--- src/rtl/uart_pkg.sv ---
// uart_pkg: shared types and helpers for the UART receive path.
//   rx_state_t : receiver FSM state encoding
//   cnt_width  : counter width able to hold values 0..max_val-1 (minimum 1)
//   parity_of  : XOR reduction used for the optional even-parity check
package uart_pkg;

  typedef enum logic [2:0] {
    IDLE   = 3'd0,
    START  = 3'd1,
    DATA   = 3'd2,
    PARITY = 3'd3,
    STOP   = 3'd4
  } rx_state_t;

  function automatic int cnt_width(input int max_val);
    if (max_val < 2) begin
      return 1;
    end else begin
      return $clog2(max_val);
    end
  endfunction

  // Odd number of ones yields 1; an even-parity frame reduces to 0.
  function automatic logic parity_of(input logic [15:0] bits);
    return ^bits;
  endfunction

endpackage

--- src/rtl/sync_fifo.sv ---
// sync_fifo: single-clock show-ahead FIFO.
// Ports:
//   clk, rst      clock, asynchronous active-high reset
//   push, wdata   write request and data (accepted when not full, or full with a pop)
//   pop           read request (ignored while empty)
//   rdata         head entry, combinational from the storage array
//   full, empty   occupancy flags
//   count         occupancy 0..DEPTH
// DEPTH must be a power of two >= 2 so the pointers wrap naturally.
module sync_fifo
  import uart_pkg::*;
#(
  parameter int WIDTH = 8,
  parameter int DEPTH = 16
) (
  input  logic                   clk,
  input  logic                   rst,
  input  logic                   push,
  input  logic                   pop,
  input  logic [WIDTH-1:0]       wdata,
  output logic [WIDTH-1:0]       rdata,
  output logic                   full,
  output logic                   empty,
  output logic [$clog2(DEPTH):0] count
);

  localparam int AW = cnt_width(DEPTH);
  localparam logic [AW:0] FULL_CNT = (AW+1)'(DEPTH);

  logic [WIDTH-1:0] mem_r [DEPTH];
  logic [AW-1:0]    wr_ptr_r;
  logic [AW-1:0]    rd_ptr_r;
  logic [AW:0]      count_r;
  logic             do_pop_s;
  logic             do_push_s;

  assign full  = (count_r == FULL_CNT);
  assign empty = (count_r == {(AW+1){1'b0}});
  assign count = count_r;
  assign rdata = mem_r[rd_ptr_r];

  // A pop needs data; a push into a full FIFO is fine when the head leaves in the same cycle
  always_comb begin
    do_pop_s  = pop & ~empty;
    do_push_s = push & (~full | do_pop_s);
  end

  // Storage array; cleared on reset so the head reads 0 while empty
  always_ff @(posedge clk or posedge rst) begin
    if (rst) begin
      for (int i = 0; i < DEPTH; i++) begin
        mem_r[i] <= {WIDTH{1'b0}};
      end
    end else if (do_push_s) begin
      mem_r[wr_ptr_r] <= wdata;
    end
  end

  // Read/write pointers and occupancy counter
  always_ff @(posedge clk or posedge rst) begin
    if (rst) begin
      wr_ptr_r <= {AW{1'b0}};
      rd_ptr_r <= {AW{1'b0}};
      count_r  <= {(AW+1){1'b0}};
    end else begin
      if (do_push_s) begin
        wr_ptr_r <= wr_ptr_r + AW'(1);
      end
      if (do_pop_s) begin
        rd_ptr_r <= rd_ptr_r + AW'(1);
      end
      case ({do_push_s, do_pop_s})
        2'b10:   count_r <= count_r + (AW+1)'(1);
        2'b01:   count_r <= count_r - (AW+1)'(1);
        default: count_r <= count_r;
      endcase
    end
  end

endmodule

--- src/rtl/uart_rx_fifo.sv ---
// uart_rx_fifo: UART receiver (start + DATA_BITS LSB-first + stop) feeding a
// show-ahead receive FIFO drained through a valid/ready interface.
// Optional feature macro: UART_RX_PARITY_EN adds an even-parity bit after the
// data bits and the parity_err_o output.
// Ports:
//   clk          system clock
//   reset_i      asynchronous active-high reset
//   rx_i         asynchronous serial input, idle high
//   data_o       FIFO head, meaningful while valid_o = 1
//   valid_o      FIFO not empty
//   ready_i      consumer accepts the head (pop on valid_o & ready_i)
//   count_o      FIFO occupancy
//   frame_err_o  one-cycle pulse: stop bit low, frame discarded
//   overrun_o    one-cycle pulse: frame completed into a full FIFO, dropped
//   parity_err_o one-cycle pulse: parity mismatch, frame discarded (macro only)
module uart_rx_fifo
  import uart_pkg::*;
#(
  parameter int CLKS_PER_BIT = 217,
  parameter int DATA_BITS    = 8,
  parameter int FIFO_DEPTH   = 16
) (
  input  logic                        clk,
  input  logic                        reset_i,
  input  logic                        rx_i,
  output logic [DATA_BITS-1:0]        data_o,
  output logic                        valid_o,
  input  logic                        ready_i,
  output logic [$clog2(FIFO_DEPTH):0] count_o,
  output logic                        frame_err_o,
`ifdef UART_RX_PARITY_EN
  output logic                        parity_err_o,
`endif
  output logic                        overrun_o
);

  localparam int CW = cnt_width(CLKS_PER_BIT);
  localparam int BW = cnt_width(DATA_BITS);
  localparam logic [CW-1:0] HALF_LOAD = CW'(CLKS_PER_BIT/2 - 1);
  localparam logic [CW-1:0] FULL_LOAD = CW'(CLKS_PER_BIT - 1);
  localparam logic [BW-1:0] LAST_BIT  = BW'(DATA_BITS - 1);

  logic                 sync1_r;
  logic                 sync2_r;
  rx_state_t            state_r;
  rx_state_t            state_next_s;
  logic [CW-1:0]        clk_cnt_r;
  logic [BW-1:0]        bit_cnt_r;
  logic [DATA_BITS-1:0] shift_r;
  logic                 tick_s;
  logic                 stop_tick_s;
  logic                 par_fail_s;
  logic                 frame_ok_s;
  logic                 frame_err_s;
  logic                 overrun_s;
  logic                 fifo_full_s;
  logic                 fifo_empty_s;
`ifdef UART_RX_PARITY_EN
  logic                 par_bit_r;
`endif

  assign tick_s = (clk_cnt_r == {CW{1'b0}});

  // Two-flop synchroniser; resets to the idle line level
  always_ff @(posedge clk or posedge reset_i) begin
    if (reset_i) begin
      sync1_r <= 1'b1;
      sync2_r <= 1'b1;
    end else begin
      sync1_r <= rx_i;
      sync2_r <= sync1_r;
    end
  end

  // FSM state register
  always_ff @(posedge clk or posedge reset_i) begin
    if (reset_i) begin
      state_r <= IDLE;
    end else begin
      state_r <= state_next_s;
    end
  end

  // FSM next-state logic; STOP goes straight back to IDLE so back-to-back frames are caught
  always_comb begin
    state_next_s = state_r;
    case (state_r)
      IDLE: begin
        if (!sync2_r) begin
          state_next_s = START;
        end else begin
          state_next_s = IDLE;
        end
      end
      START: begin
        if (tick_s) begin
          // A start bit that is high again at mid-bit was a glitch
          state_next_s = sync2_r ? IDLE : DATA;
        end else begin
          state_next_s = START;
        end
      end
      DATA: begin
        if (tick_s && (bit_cnt_r == LAST_BIT)) begin
`ifdef UART_RX_PARITY_EN
          state_next_s = PARITY;
`else
          state_next_s = STOP;
`endif
        end else begin
          state_next_s = DATA;
        end
      end
      PARITY: begin
        if (tick_s) begin
          state_next_s = STOP;
        end else begin
          state_next_s = PARITY;
        end
      end
      STOP: begin
        if (tick_s) begin
          state_next_s = IDLE;
        end else begin
          state_next_s = STOP;
        end
      end
      default: state_next_s = IDLE;
    endcase
  end

  // Bit-timing counter, bit index and LSB-first shift register
  always_ff @(posedge clk or posedge reset_i) begin
    if (reset_i) begin
      clk_cnt_r <= {CW{1'b0}};
      bit_cnt_r <= {BW{1'b0}};
      shift_r   <= {DATA_BITS{1'b0}};
`ifdef UART_RX_PARITY_EN
      par_bit_r <= 1'b0;
`endif
    end else begin
      case (state_r)
        IDLE: begin
          if (!sync2_r) begin
            clk_cnt_r <= HALF_LOAD;
            bit_cnt_r <= {BW{1'b0}};
          end
        end
        START: begin
          if (tick_s) begin
            clk_cnt_r <= FULL_LOAD;
            bit_cnt_r <= {BW{1'b0}};
          end else begin
            clk_cnt_r <= clk_cnt_r - CW'(1);
          end
        end
        DATA: begin
          if (tick_s) begin
            shift_r   <= {sync2_r, shift_r[DATA_BITS-1:1]};
            clk_cnt_r <= FULL_LOAD;
            bit_cnt_r <= bit_cnt_r + BW'(1);
          end else begin
            clk_cnt_r <= clk_cnt_r - CW'(1);
          end
        end
        PARITY: begin
          if (tick_s) begin
`ifdef UART_RX_PARITY_EN
            par_bit_r <= sync2_r;
`endif
            clk_cnt_r <= FULL_LOAD;
          end else begin
            clk_cnt_r <= clk_cnt_r - CW'(1);
          end
        end
        STOP: begin
          if (!tick_s) begin
            clk_cnt_r <= clk_cnt_r - CW'(1);
          end
        end
        default: clk_cnt_r <= {CW{1'b0}};
      endcase
    end
  end

  // FSM outputs: frame disposition decided at the stop-bit sample; parity error wins over stop error
  always_comb begin
    stop_tick_s = (state_r == STOP) && tick_s;
`ifdef UART_RX_PARITY_EN
    par_fail_s  = stop_tick_s & (parity_of({{(16-DATA_BITS){1'b0}}, shift_r}) ^ par_bit_r);
`else
    par_fail_s  = 1'b0;
`endif
    frame_ok_s  = stop_tick_s & ~par_fail_s & sync2_r;
    frame_err_s = stop_tick_s & ~par_fail_s & ~sync2_r;
    // A full FIFO still takes the frame if the head is popped in the same cycle
    overrun_s   = frame_ok_s & fifo_full_s & ~(ready_i & ~fifo_empty_s);
  end

  // Error pulses registered so they line up with the pushed data
  always_ff @(posedge clk or posedge reset_i) begin
    if (reset_i) begin
      frame_err_o  <= 1'b0;
      overrun_o    <= 1'b0;
`ifdef UART_RX_PARITY_EN
      parity_err_o <= 1'b0;
`endif
    end else begin
      frame_err_o  <= frame_err_s;
      overrun_o    <= overrun_s;
`ifdef UART_RX_PARITY_EN
      parity_err_o <= par_fail_s;
`endif
    end
  end

  sync_fifo #(
    .WIDTH (DATA_BITS),
    .DEPTH (FIFO_DEPTH)
  ) u_fifo (
    .clk   (clk),
    .rst   (reset_i),
    .push  (frame_ok_s),
    .pop   (ready_i),
    .wdata (shift_r),
    .rdata (data_o),
    .full  (fifo_full_s),
    .empty (fifo_empty_s),
    .count (count_o)
  );

  assign valid_o = ~fifo_empty_s;

endmodule

--- config.mk ---
export PLATFORM = asap7
export DESIGN_NAME = uart_rx_fifo
export DESIGN_NICKNAME = d
export VERILOG_FILES = /design/src/rtl/uart_pkg.sv /design/src/rtl/sync_fifo.sv /design/src/rtl/uart_rx_fifo.sv
export SDC_FILE = /design/constraint.sdc
export NUM_CORES = 1
export LEC_CHECK = 0
export ABC_AREA = 1
export BUFFER_PORTS_ARGS = -buffer_cell BUFx2_ASAP7_75t_R
export CORE_ASPECT_RATIO = 1.4
export CORE_MARGIN = 1.5
export CORE_UTILIZATION = 30
export CORNER = BC
export CTS_CLUSTER_DIAMETER = 30
export DETAILED_ROUTE_END_ITERATION = 8
export HOLD_SLACK_MARGIN = 5.0
export SETUP_SLACK_MARGIN = 50.0
export SLEW_MARGIN = 20
export SYNTH_ARGS = -nofsm -noshare
export SYNTH_HDL_FRONTEND = slang
export SYNTH_SLANG_ARGS = --single-unit
--- constraint.sdc ---
# times in ps, capacitances in fF
create_clock -name clk -period 1640 [get_ports clk]
set_clock_uncertainty 10 [all_clocks]
set_input_delay 328 -clock clk [delete_from_list [all_inputs] [get_ports clk]]
set_output_delay 328 -clock clk [all_outputs]
set_load 5 [all_outputs]
==> impl_metrics.ini, run 1 <==
[final_layout]
multiInputGateArea_um2 = 76.33
fin_util = 0.3389
seq_area_um2 = 63.31
finalNetCount = 1243
drive_gt1_frac = 0.1120
fillCellCount = 2302
antennaDiodeCount = 0
areaGrowthSynthToFinish_pct = 11.26

[sta]
drv_slew = 0
worst_pin_slew_ps = 209.3
min_period_ps = 772.1
finalHoldViolCount = 0
max_freq_mhz = 1295
finalSetupTns_ps = 0
grt_setup_unrepaired = false
relSlewSlack = 0.3460
setup_viol_count_final = 0
hold_slack_ps = 21.26
worst_slack_ps = 867.9
min_period_over_period = 0.4708

[synth]
synth_area_leaders = DFFASRHQNx1 41%, NOR3x1 8.6%, AO21x1 8.6%, OAI21x1 7.5%, AOI21x1 6.6%
ys_seq_elements = 167
synth.distinct_cells = 31
synthTopCellsByCount = 173 x INVx1, 167 x DFFASRHQNx1, 152 x AO21x1
synth_most_common_cell = INVx1
synth_top_area_share = 0.4109
syn_inst = 1104
yosysWarningCount = 1
synth_flop_cell = DFFASRHQNx1
async_flop_share = 1.000
syn_area_per_cell_um2 = 0.1395
yosysTopAreaCell = DFFASRHQNx1
synth_area_um2 = 154.1
yosysSeqAreaShare = 0.4109

[grt]
grt_remaining_overflow = 0
grt_pass1_vias = 8839
grt_use_total = 0.06142
grt_max_degree = 69
grt_pass1_wl_um = 5071

[hold_path]
min-delay-path-class = flip-flop to flip-flop
hold_start = sync1_r$_DFF_PP1_

[floorplanning]
die_width_um = 22.15
io_pins = 20
dieArea_um2 = 660.3
core-area_um2 = 505.8
start_util = 0.3046
rows = 98
die_y_um = 29.81

[critical_path]
worst-path-max-fanout = 35
critPathLaunch = u_fifo.rd_ptr_r[1]$_DFFE_PP0P_
arrival_ps = 434
timing.rr.start = state_r[0]$_DFF_PP0_
cp-end-kind = output port
path_class = flip-flop to output port
crit_required_ps = 1302
start_kind = flip-flop

[power]
power.density_mw_per_mm2 = 1640
power_frac_clock = 0.655
ir_drop_v = 0.001137
leakage_nw = 82.70
switchingPower_w = 0.00008575
netSwitchingFraction = 0.3051
seqPwrFrac = 0.317
internal_power_w = 0.0001952
pwr-share-comb = 0.027

[cts]
cts-root-buf = BUFx8
clkLatencyLatePin_ps = 63
cts_buffers = 17
clk_pin_slew_worst_paths_ps = 11
cts_tree = built
ctsHoldBuffers = 0
cts_setup_buffers = 0
cts_resized = 0
clock-sinks = 167
h-tree-depth = 4
clockBufferDepth = 2

[detailed_routing]
m2Wirelength_um = 1238
m3_length_um = 1852
first_iter_violations = 230
vias = 9818
drc_errors = 0
wl_m4_um = 190
wl_per_cell_um = 2.297
avgViaCountPerCell = 6.790
ant_nets = 0
drt-pass1-iter-count = 3
wirelength_um = 3322

[job]
drv_cap = 0

[run_status]
outcome = finished clean

[place]
dpl.hpwl_um = 2227
place_ws_ps = 934.8
place_congestion = 0.5649
numPortBuffers = 19
-- stage by stage --
stage,power (W),instances,area (um^2)
global route,0.0002890,1446,171.4
global placement,0.00009861,1413,162.7
floorplan,0.00009785,1270,161.3
detailed placement,0.00009861,1413,162.7
finish,0.0002811,1446,171.4
CTS,0.0002832,1445,171.1
-- path summary, 6_finish.rpt --
kind / to / slack (ps) / depth (start not counted)
setup / recovery: data_o[4] / 868 / 7
hold / removal: sync2_r$_DFF_PP1_ / 21 / 1
setup reg to reg: u_fifo.mem_r[109]$_DFFE_PP0P_ / 1263 / 8
hold reg to reg: sync2_r$_DFF_PP1_ / 21 / 1
max in group asynchronous: u_fifo.mem_r[116]$_DFFE_PP0P_ / 1244 / 3
min in group asynchronous: clk_cnt_r[0]$_DFFE_PP0P_ / 272 / 2
-- layout make-up --
cell class | instances | share of cell area
multi-input combinational | 678 | 0.4453
clock inverter | 13 | 0.01574
sequential | 167 | 0.3693
tie | 167 | 0.04262
timing repair buffer | 31 | 0.01557
clock buffer | 19 | 0.03300
tap | 196 | 0.03334
inverter | 175 | 0.04508
-- routing by layer --
layer,part of all wire,GRT usage
M2,0.37,0.1347
M4,0.057,0.01358
M3,0.56,0.1368
M6,0,0
M7,0,0
M5,0.012,0.01132
-- cell families (layout without fill, tap and decap cells) --
family / after synthesis / after routing / synth area share
AO/OA/AOI/OAI: 375 / 375 / 0.2574
XOR/XNOR: 9 / 9 / 0.009370
adder cells (fa/ha/maj): 2 / 2 / 0.002650
buffers and inverters: 258 / 238 / 0.09332
flip-flops: 167 / 167 / 0.4109
other: 1 / 167 / 0.0002839
AND/OR/NAND/NOR: 292 / 292 / 0.2260
-- registers in the layout, summed over array words and instances (netlist names) --
signal	flops
sync2_r	1
frame_err_o	1
u_fifo.count	5
bit_cnt_r	3
overrun_o	1
u_fifo.wr_ptr_r	4
u_fifo.rd_ptr_r	4
u_fifo.mem_r	128
clk_cnt_r	8
sync1_r	1
shift_r	8
state_r	3
-- layout by cell type (no fill, tap or decap), types with 15 or more instances in the layout --
cell type    instances
INVx1              171
DFFASRHQNx1        167
TIEHIx1            167
AO21x1             152
NOR2x1             103
OAI21x1             99
AOI21x1             87
NOR3x1              83
NAND2x1             38
NOR2x2              24
BUFx2               19
AND3x1              18
BUFx16f             17
OA21x2              15
-- power by group through the flow --
stage,Sequential [W],Combinational [W],Clock [W]
floorplan,0.0000915,0.00000634,0
global placement,0.0000913,0.00000729,0
detailed placement,0.0000913,0.00000730,0
CTS,0.0000892,0.00000729,0.000187
global route,0.0000891,0.00000840,0.000192
finish,0.0000892,0.00000773,0.000184
-- worst max-delay path, cell delays in order, from the launching register on --
cell and delay [ps]:
DFFASRHQNx1 123, INVx1 124, AO21x1 36, AO21x1 16, AO21x1 15, AO21x1 18
OAI21x1 7, BUFx2 20
Note: power is estimated with default switching activity, not from simulation.
==> inputs of run 2 (changes only) <==
- clock period: 1640 -> 790 ps (I/O delays scaled with it)
==> impl_metrics.ini, run 2 (synthesis gave the netlist of run 1 again) <==
[run_status]
outcome = finished clean

[sta]
grt_setup_unrepaired = false
max_freq_mhz = 2078
relSlewSlack = 0.2853
finalHoldViolCount = 0
finalSetupTns_ps = 0
min_period_over_period = 0.6093
worst_pin_slew_ps = 228.7
worst_slack_ps = 308.7
min_period_ps = 481.3
drv_slew = 0
setup_viol_count_final = 0

[critical_path]
cp-end-kind = output port
timing.rr.start = state_r[0]$_DFF_PP0_
r2r-end = u_fifo.mem_r[107]$_DFFE_PP0P_
start_kind = flip-flop
r2r_cells = 8
path_class = flip-flop to output port
worst-path-max-fanout = 32
rrSetupSlack_ps = 422
arrival_ps = 313
crit_required_ps = 622

[place]
dpl.hpwl_um = 2185
place_congestion = 0.5635
numPortBuffers = 19
place_ws_ps = 347.5

[final_layout]
fillCellCount = 2350
antennaDiodeCount = 0
multiInputGateArea_um2 = 76.33
largest_register = u_fifo.mem_r
fin_util = 0.3348
largest_reg_flops = 128
finalNetCount = 1243
drive_gt1_frac = 0.1106
most-common-layout-cells = 171 x INVx1, 167 x DFFASRHQNx1, 167 x TIEHIx1, 152 x AO21x1, 103 x NOR2x1
final_common_cell = INVx1
reg_top3 = u_fifo.mem_r x128, clk_cnt_r x8, shift_r x8
seq_area_um2 = 63.31
areaGrowthSynthToFinish_pct = 9.928

[detailed_routing]
avgViaCountPerCell = 6.947
drt-pass1-iter-count = 3
wl_per_cell_um = 2.364
vias = 10030
ant_nets = 0
drc_errors = 0
first_iter_violations = 164
wirelength_um = 3413

[power]
ir_drop_v = 0.002207
leakage_nw = 81.86
p_total_w = 0.0005583
switchingPower_w = 0.0001613
pwr-share-comb = 0.027
internal_power_w = 0.0003969
netSwitchingFraction = 0.2889
seqPwrFrac = 0.332
power_frac_clock = 0.641
power.density_mw_per_mm2 = 3297

[floorplanning]
rows = 98
core-area_um2 = 505.8
die_y_um = 29.81
die_width_um = 22.15
start_util = 0.3046
io_pins = 20
dieArea_um2 = 660.3

[cts]
h-tree-depth = 4
clock-sinks = 167
clockBufferDepth = 2
cts_buffers = 17
clk_pin_slew_worst_paths_ps = 10
cts_setup_buffers = 0
cts-root-buf = BUFx8
cts_resized = 0
clkLatencyLatePin_ps = 68
cts_tree = built
ctsHoldBuffers = 0

[grt]
grt_use_total = 0.06358
grt_max_degree = 69
grt_remaining_overflow = 0
grt_pass1_wl_um = 5246
grt_pass1_vias = 9246

[hold_path]
min-delay-path-class = flip-flop to flip-flop
hold_start = sync1_r$_DFF_PP1_
hold_end = sync2_r$_DFF_PP1_
min_path_cells = 1

[job]
drv_cap = 0
-- run 2: changes by cell type in the layout (fill, tap and decap cells not counted), moves of 2 or more --
cell,previous run,this run
INVx3,2,5
INVx4,2,0
INVx5,4,6
BUFx2,19,21
CKINVDCx6p67,4,0
CKINVDCx8,2,0
-- run 2: area by class of cell --
type                       count  share of cell area
multi-input combinational    678              0.4507
timing repair buffer          31             0.01438
clock inverter                10            0.005338
tie                          167             0.04313
inverter                     175             0.04563
sequential                   167              0.3738
clock buffer                  20             0.03323
tap                          196             0.03375
-- run 2: routing by layer --
layer | up-vias | wire length, um | GRT usage
M3 | 427 | 1900 | 0.1419
M1 | 3665 | - | -
M2 | 5911 | 1265 | 0.1402
M7 | - | 0 | 0
M6 | 0 | 0 | 0
M5 | 0 | 43 | 0.01384
M4 | 28 | 203 | 0.01081
-- run 2: worst max-delay path by stage --
stage	start	cells after the start	end	slack [ps]
final	u_fifo.rd_ptr_r[1]$_DFFE_PP0P_	7	data_o[4]	309
after global placement	ready_i	8	u_fifo.mem_r[121]$_DFFE_PP0P_	348
after detailed placement	ready_i	8	u_fifo.mem_r[121]$_DFFE_PP0P_	347
after global routing	u_fifo.rd_ptr_r[1]$_DFFE_PP0P_	7	data_o[3]	297
after CTS	u_fifo.rd_ptr_r[1]$_DFFE_PP0P_	7	data_o[3]	312
after floorplan	reset_i	1	sync1_r$_DFF_PP1_	188
-- run 2: per-stage QoR --
stage | hold WS (ps) | cell area [um^2] | std cells
floorplan | 20.83 | 161.3 | 1270
detailed placement | 21.76 | 162.8 | 1414
global placement | 21.72 | 162.8 | 1414
finish | 21.40 | 169.3 | 1444
global route | 22.53 | 169.3 | 1444
CTS | 21.81 | 169.3 | 1444
-- run 2: worst max-delay path, cell delays in order (launching register included) --
cell,delay (ps)
DFFASRHQNx1,43
INVx1,76
AO21x1,35
AO21x1,17
AO21x1,15
AO21x1,19
OAI21x1,8
BUFx2,21
-- run 2: power by group through the flow --
stage / registers, W / clock network, W / logic (W)
floorplan: 0.000190 / 0 / 0.0000131
global placement: 0.000190 / 0 / 0.0000151
detailed placement: 0.000190 / 0 / 0.0000152
CTS: 0.000185 / 0.000361 / 0.0000152
global route: 0.000185 / 0.000372 / 0.0000168
finish: 0.000185 / 0.000358 / 0.0000153
==> inputs of run 3 (changes only) <==
- clock period: 790 -> 500 ps (I/O delays scaled with it)
==> impl_metrics.ini, run 3 (synthesis gave the netlist of run 1 again) <==
[run_status]
outcome = finished clean

[detailed_routing]
wl_m4_um = 241
drt-pass1-iter-count = 3
drc_errors = 0
wl_per_cell_um = 2.291
ant_nets = 0
first_iter_violations = 169
wirelength_um = 3340
avgViaCountPerCell = 6.853
m2Wirelength_um = 1241
m3_length_um = 1819
vias = 9991

[cts]
clock-sinks = 167
cts_setup_buffers = 0
cts-root-buf = BUFx8
cts_resized = 0
cts_buffers = 17
clockBufferDepth = 2
cts_tree = built
clk_pin_slew_worst_paths_ps = 10
h-tree-depth = 4
clkLatencyLatePin_ps = 62
ctsHoldBuffers = 0

[sta]
finalSetupTns_ps = 0
relSlewSlack = 0.5103
min_period_ps = 413.9
grt_setup_unrepaired = false
finalHoldViolCount = 0
drv_slew = 0
max_freq_mhz = 2416
hold_slack_ps = 21.08
min_period_over_period = 0.8278
setup_viol_count_final = 0
worst_pin_slew_ps = 156.7

[power]
power.density_mw_per_mm2 = 5411
leakage_nw = 85.01
p_total_w = 0.0009300
ir_drop_v = 0.003742

[critical_path]
arrival_ps = 304
path_class = flip-flop to output port
r2r_cells = 8
path_common_cell = AO21x1
path_cells = INVx2 -> BUFx6f -> AO21x1 -> AO21x1 -> AO21x1 -> NAND2x1 -> AO22x1 -> BUFx2
slowest_stage = INVx2
cp-end-kind = output port
crit_required_ps = 390
worst-path-max-fanout = 44
cp_slowest_stage_delay_ps = 47
start_kind = flip-flop

[final_layout]
areaGrowthSynthToFinish_pct = 11.57
final_common_cell = INVx1
most-common-layout-cells = 171 x INVx1, 167 x DFFASRHQNx1, 167 x TIEHIx1, 152 x AO21x1, 103 x NOR2x1
reg_top3 = u_fifo.mem_r x128, clk_cnt_r x8, shift_r x8
largest_register = u_fifo.mem_r
antennaDiodeCount = 0
largest_reg_flops = 128
drive_gt1_frac = 0.1204
fillCellCount = 2318
finalNetCount = 1256

[floorplanning]
start_util = 0.3046
rows = 98
dieArea_um2 = 660.3
die_y_um = 29.81
io_pins = 20
core-area_um2 = 505.8
die_width_um = 22.15

[hold_path]
min_path_cells = 1
min-delay-path-class = flip-flop to flip-flop

[grt]
grt_pass1_vias = 9265
grt_max_degree = 69
grt_pass1_wl_um = 5167
grt_use_total = 0.06240
grt_remaining_overflow = 0

[place]
numPortBuffers = 19
dpl.hpwl_um = 2209
place_congestion = 0.5564

[job]
drv_cap = 0
run 3: cell types whose count changed in the layout (fill, tap and decap cells not counted), sizes merged:
cell | before | now
CKINVDC | 0 | 2
INV | 185 | 180
BUF | 51 | 68
run 3: layout make-up:
type                    count  area, um^2  share of cell area
multi-input cells         678       76.33              0.4441
flip-flops and latches    167       63.31              0.3683
inverters                 175       7.727             0.04496
tie cells                 167       7.305             0.04250
clock buffers              24       6.605             0.03843
well taps                 196       5.715             0.03325
repair buffers             44       3.805             0.02214
clock inverters             7       1.079            0.006278
run 3: where the power goes:
part           switching [W]  internal [W]  total (W)
combinational      0.0000229    0.00000153  0.0000245
clock               0.000229      0.000384   0.000613
sequential       0.000000625      0.000292   0.000293
total               0.000252      0.000678   0.000930
run 3: worst paths after layout:
path | from | end | slack, ps
max in group asynchronous | reset_i | u_fifo.mem_r[55]$_DFFE_PP0P_ | 320
min | sync1_r$_DFF_PP1_ | sync2_r$_DFF_PP1_ | 21
max reg2reg | state_r[0]$_DFF_PP0_ | u_fifo.mem_r[3]$_DFFE_PP0P_ | 156
min reg2reg | sync1_r$_DFF_PP1_ | sync2_r$_DFF_PP1_ | 21
min in group asynchronous | reset_i | bit_cnt_r[0]$_DFFE_PP0P_ | 55
max | u_fifo.rd_ptr_r[0]$_DFFE_PP0P_ | data_o[2] | 86
run 3: layer usage:
layer / vias to the layer above / share of wire / GRT usage
M1: 3690 / - / -
M5: 0 / 0.011 / 0.01222
M2: 5807 / 0.37 / 0.1392
M4: 26 / 0.072 / 0.01092
M3: 468 / 0.54 / 0.1387
M7: - / 0 / 0
M6: 0 / 0 / 0
run 3: worst max-delay path: cells and delay by family, from the launching register on:
family	cells	cell delay, ps
AO/OA/AOI/OAI	4	69
buffers and inverters	3	104
flip-flops	1	45
AND/OR/NAND/NOR	1	9
run 3: metrics by stage:
step	worst slack [ps]	std cells	cell area (um^2)	util
after detailed placement	148.5	1427	164.2	0.3246
after global routing	71.97	1458	171.9	0.3398
final	86.10	1458	171.9	0.3398
after floorplan	169.9	1270	161.3	-
after CTS	87.26	1458	171.9	0.3398
after global placement	150.0	1427	164.2	0.3246
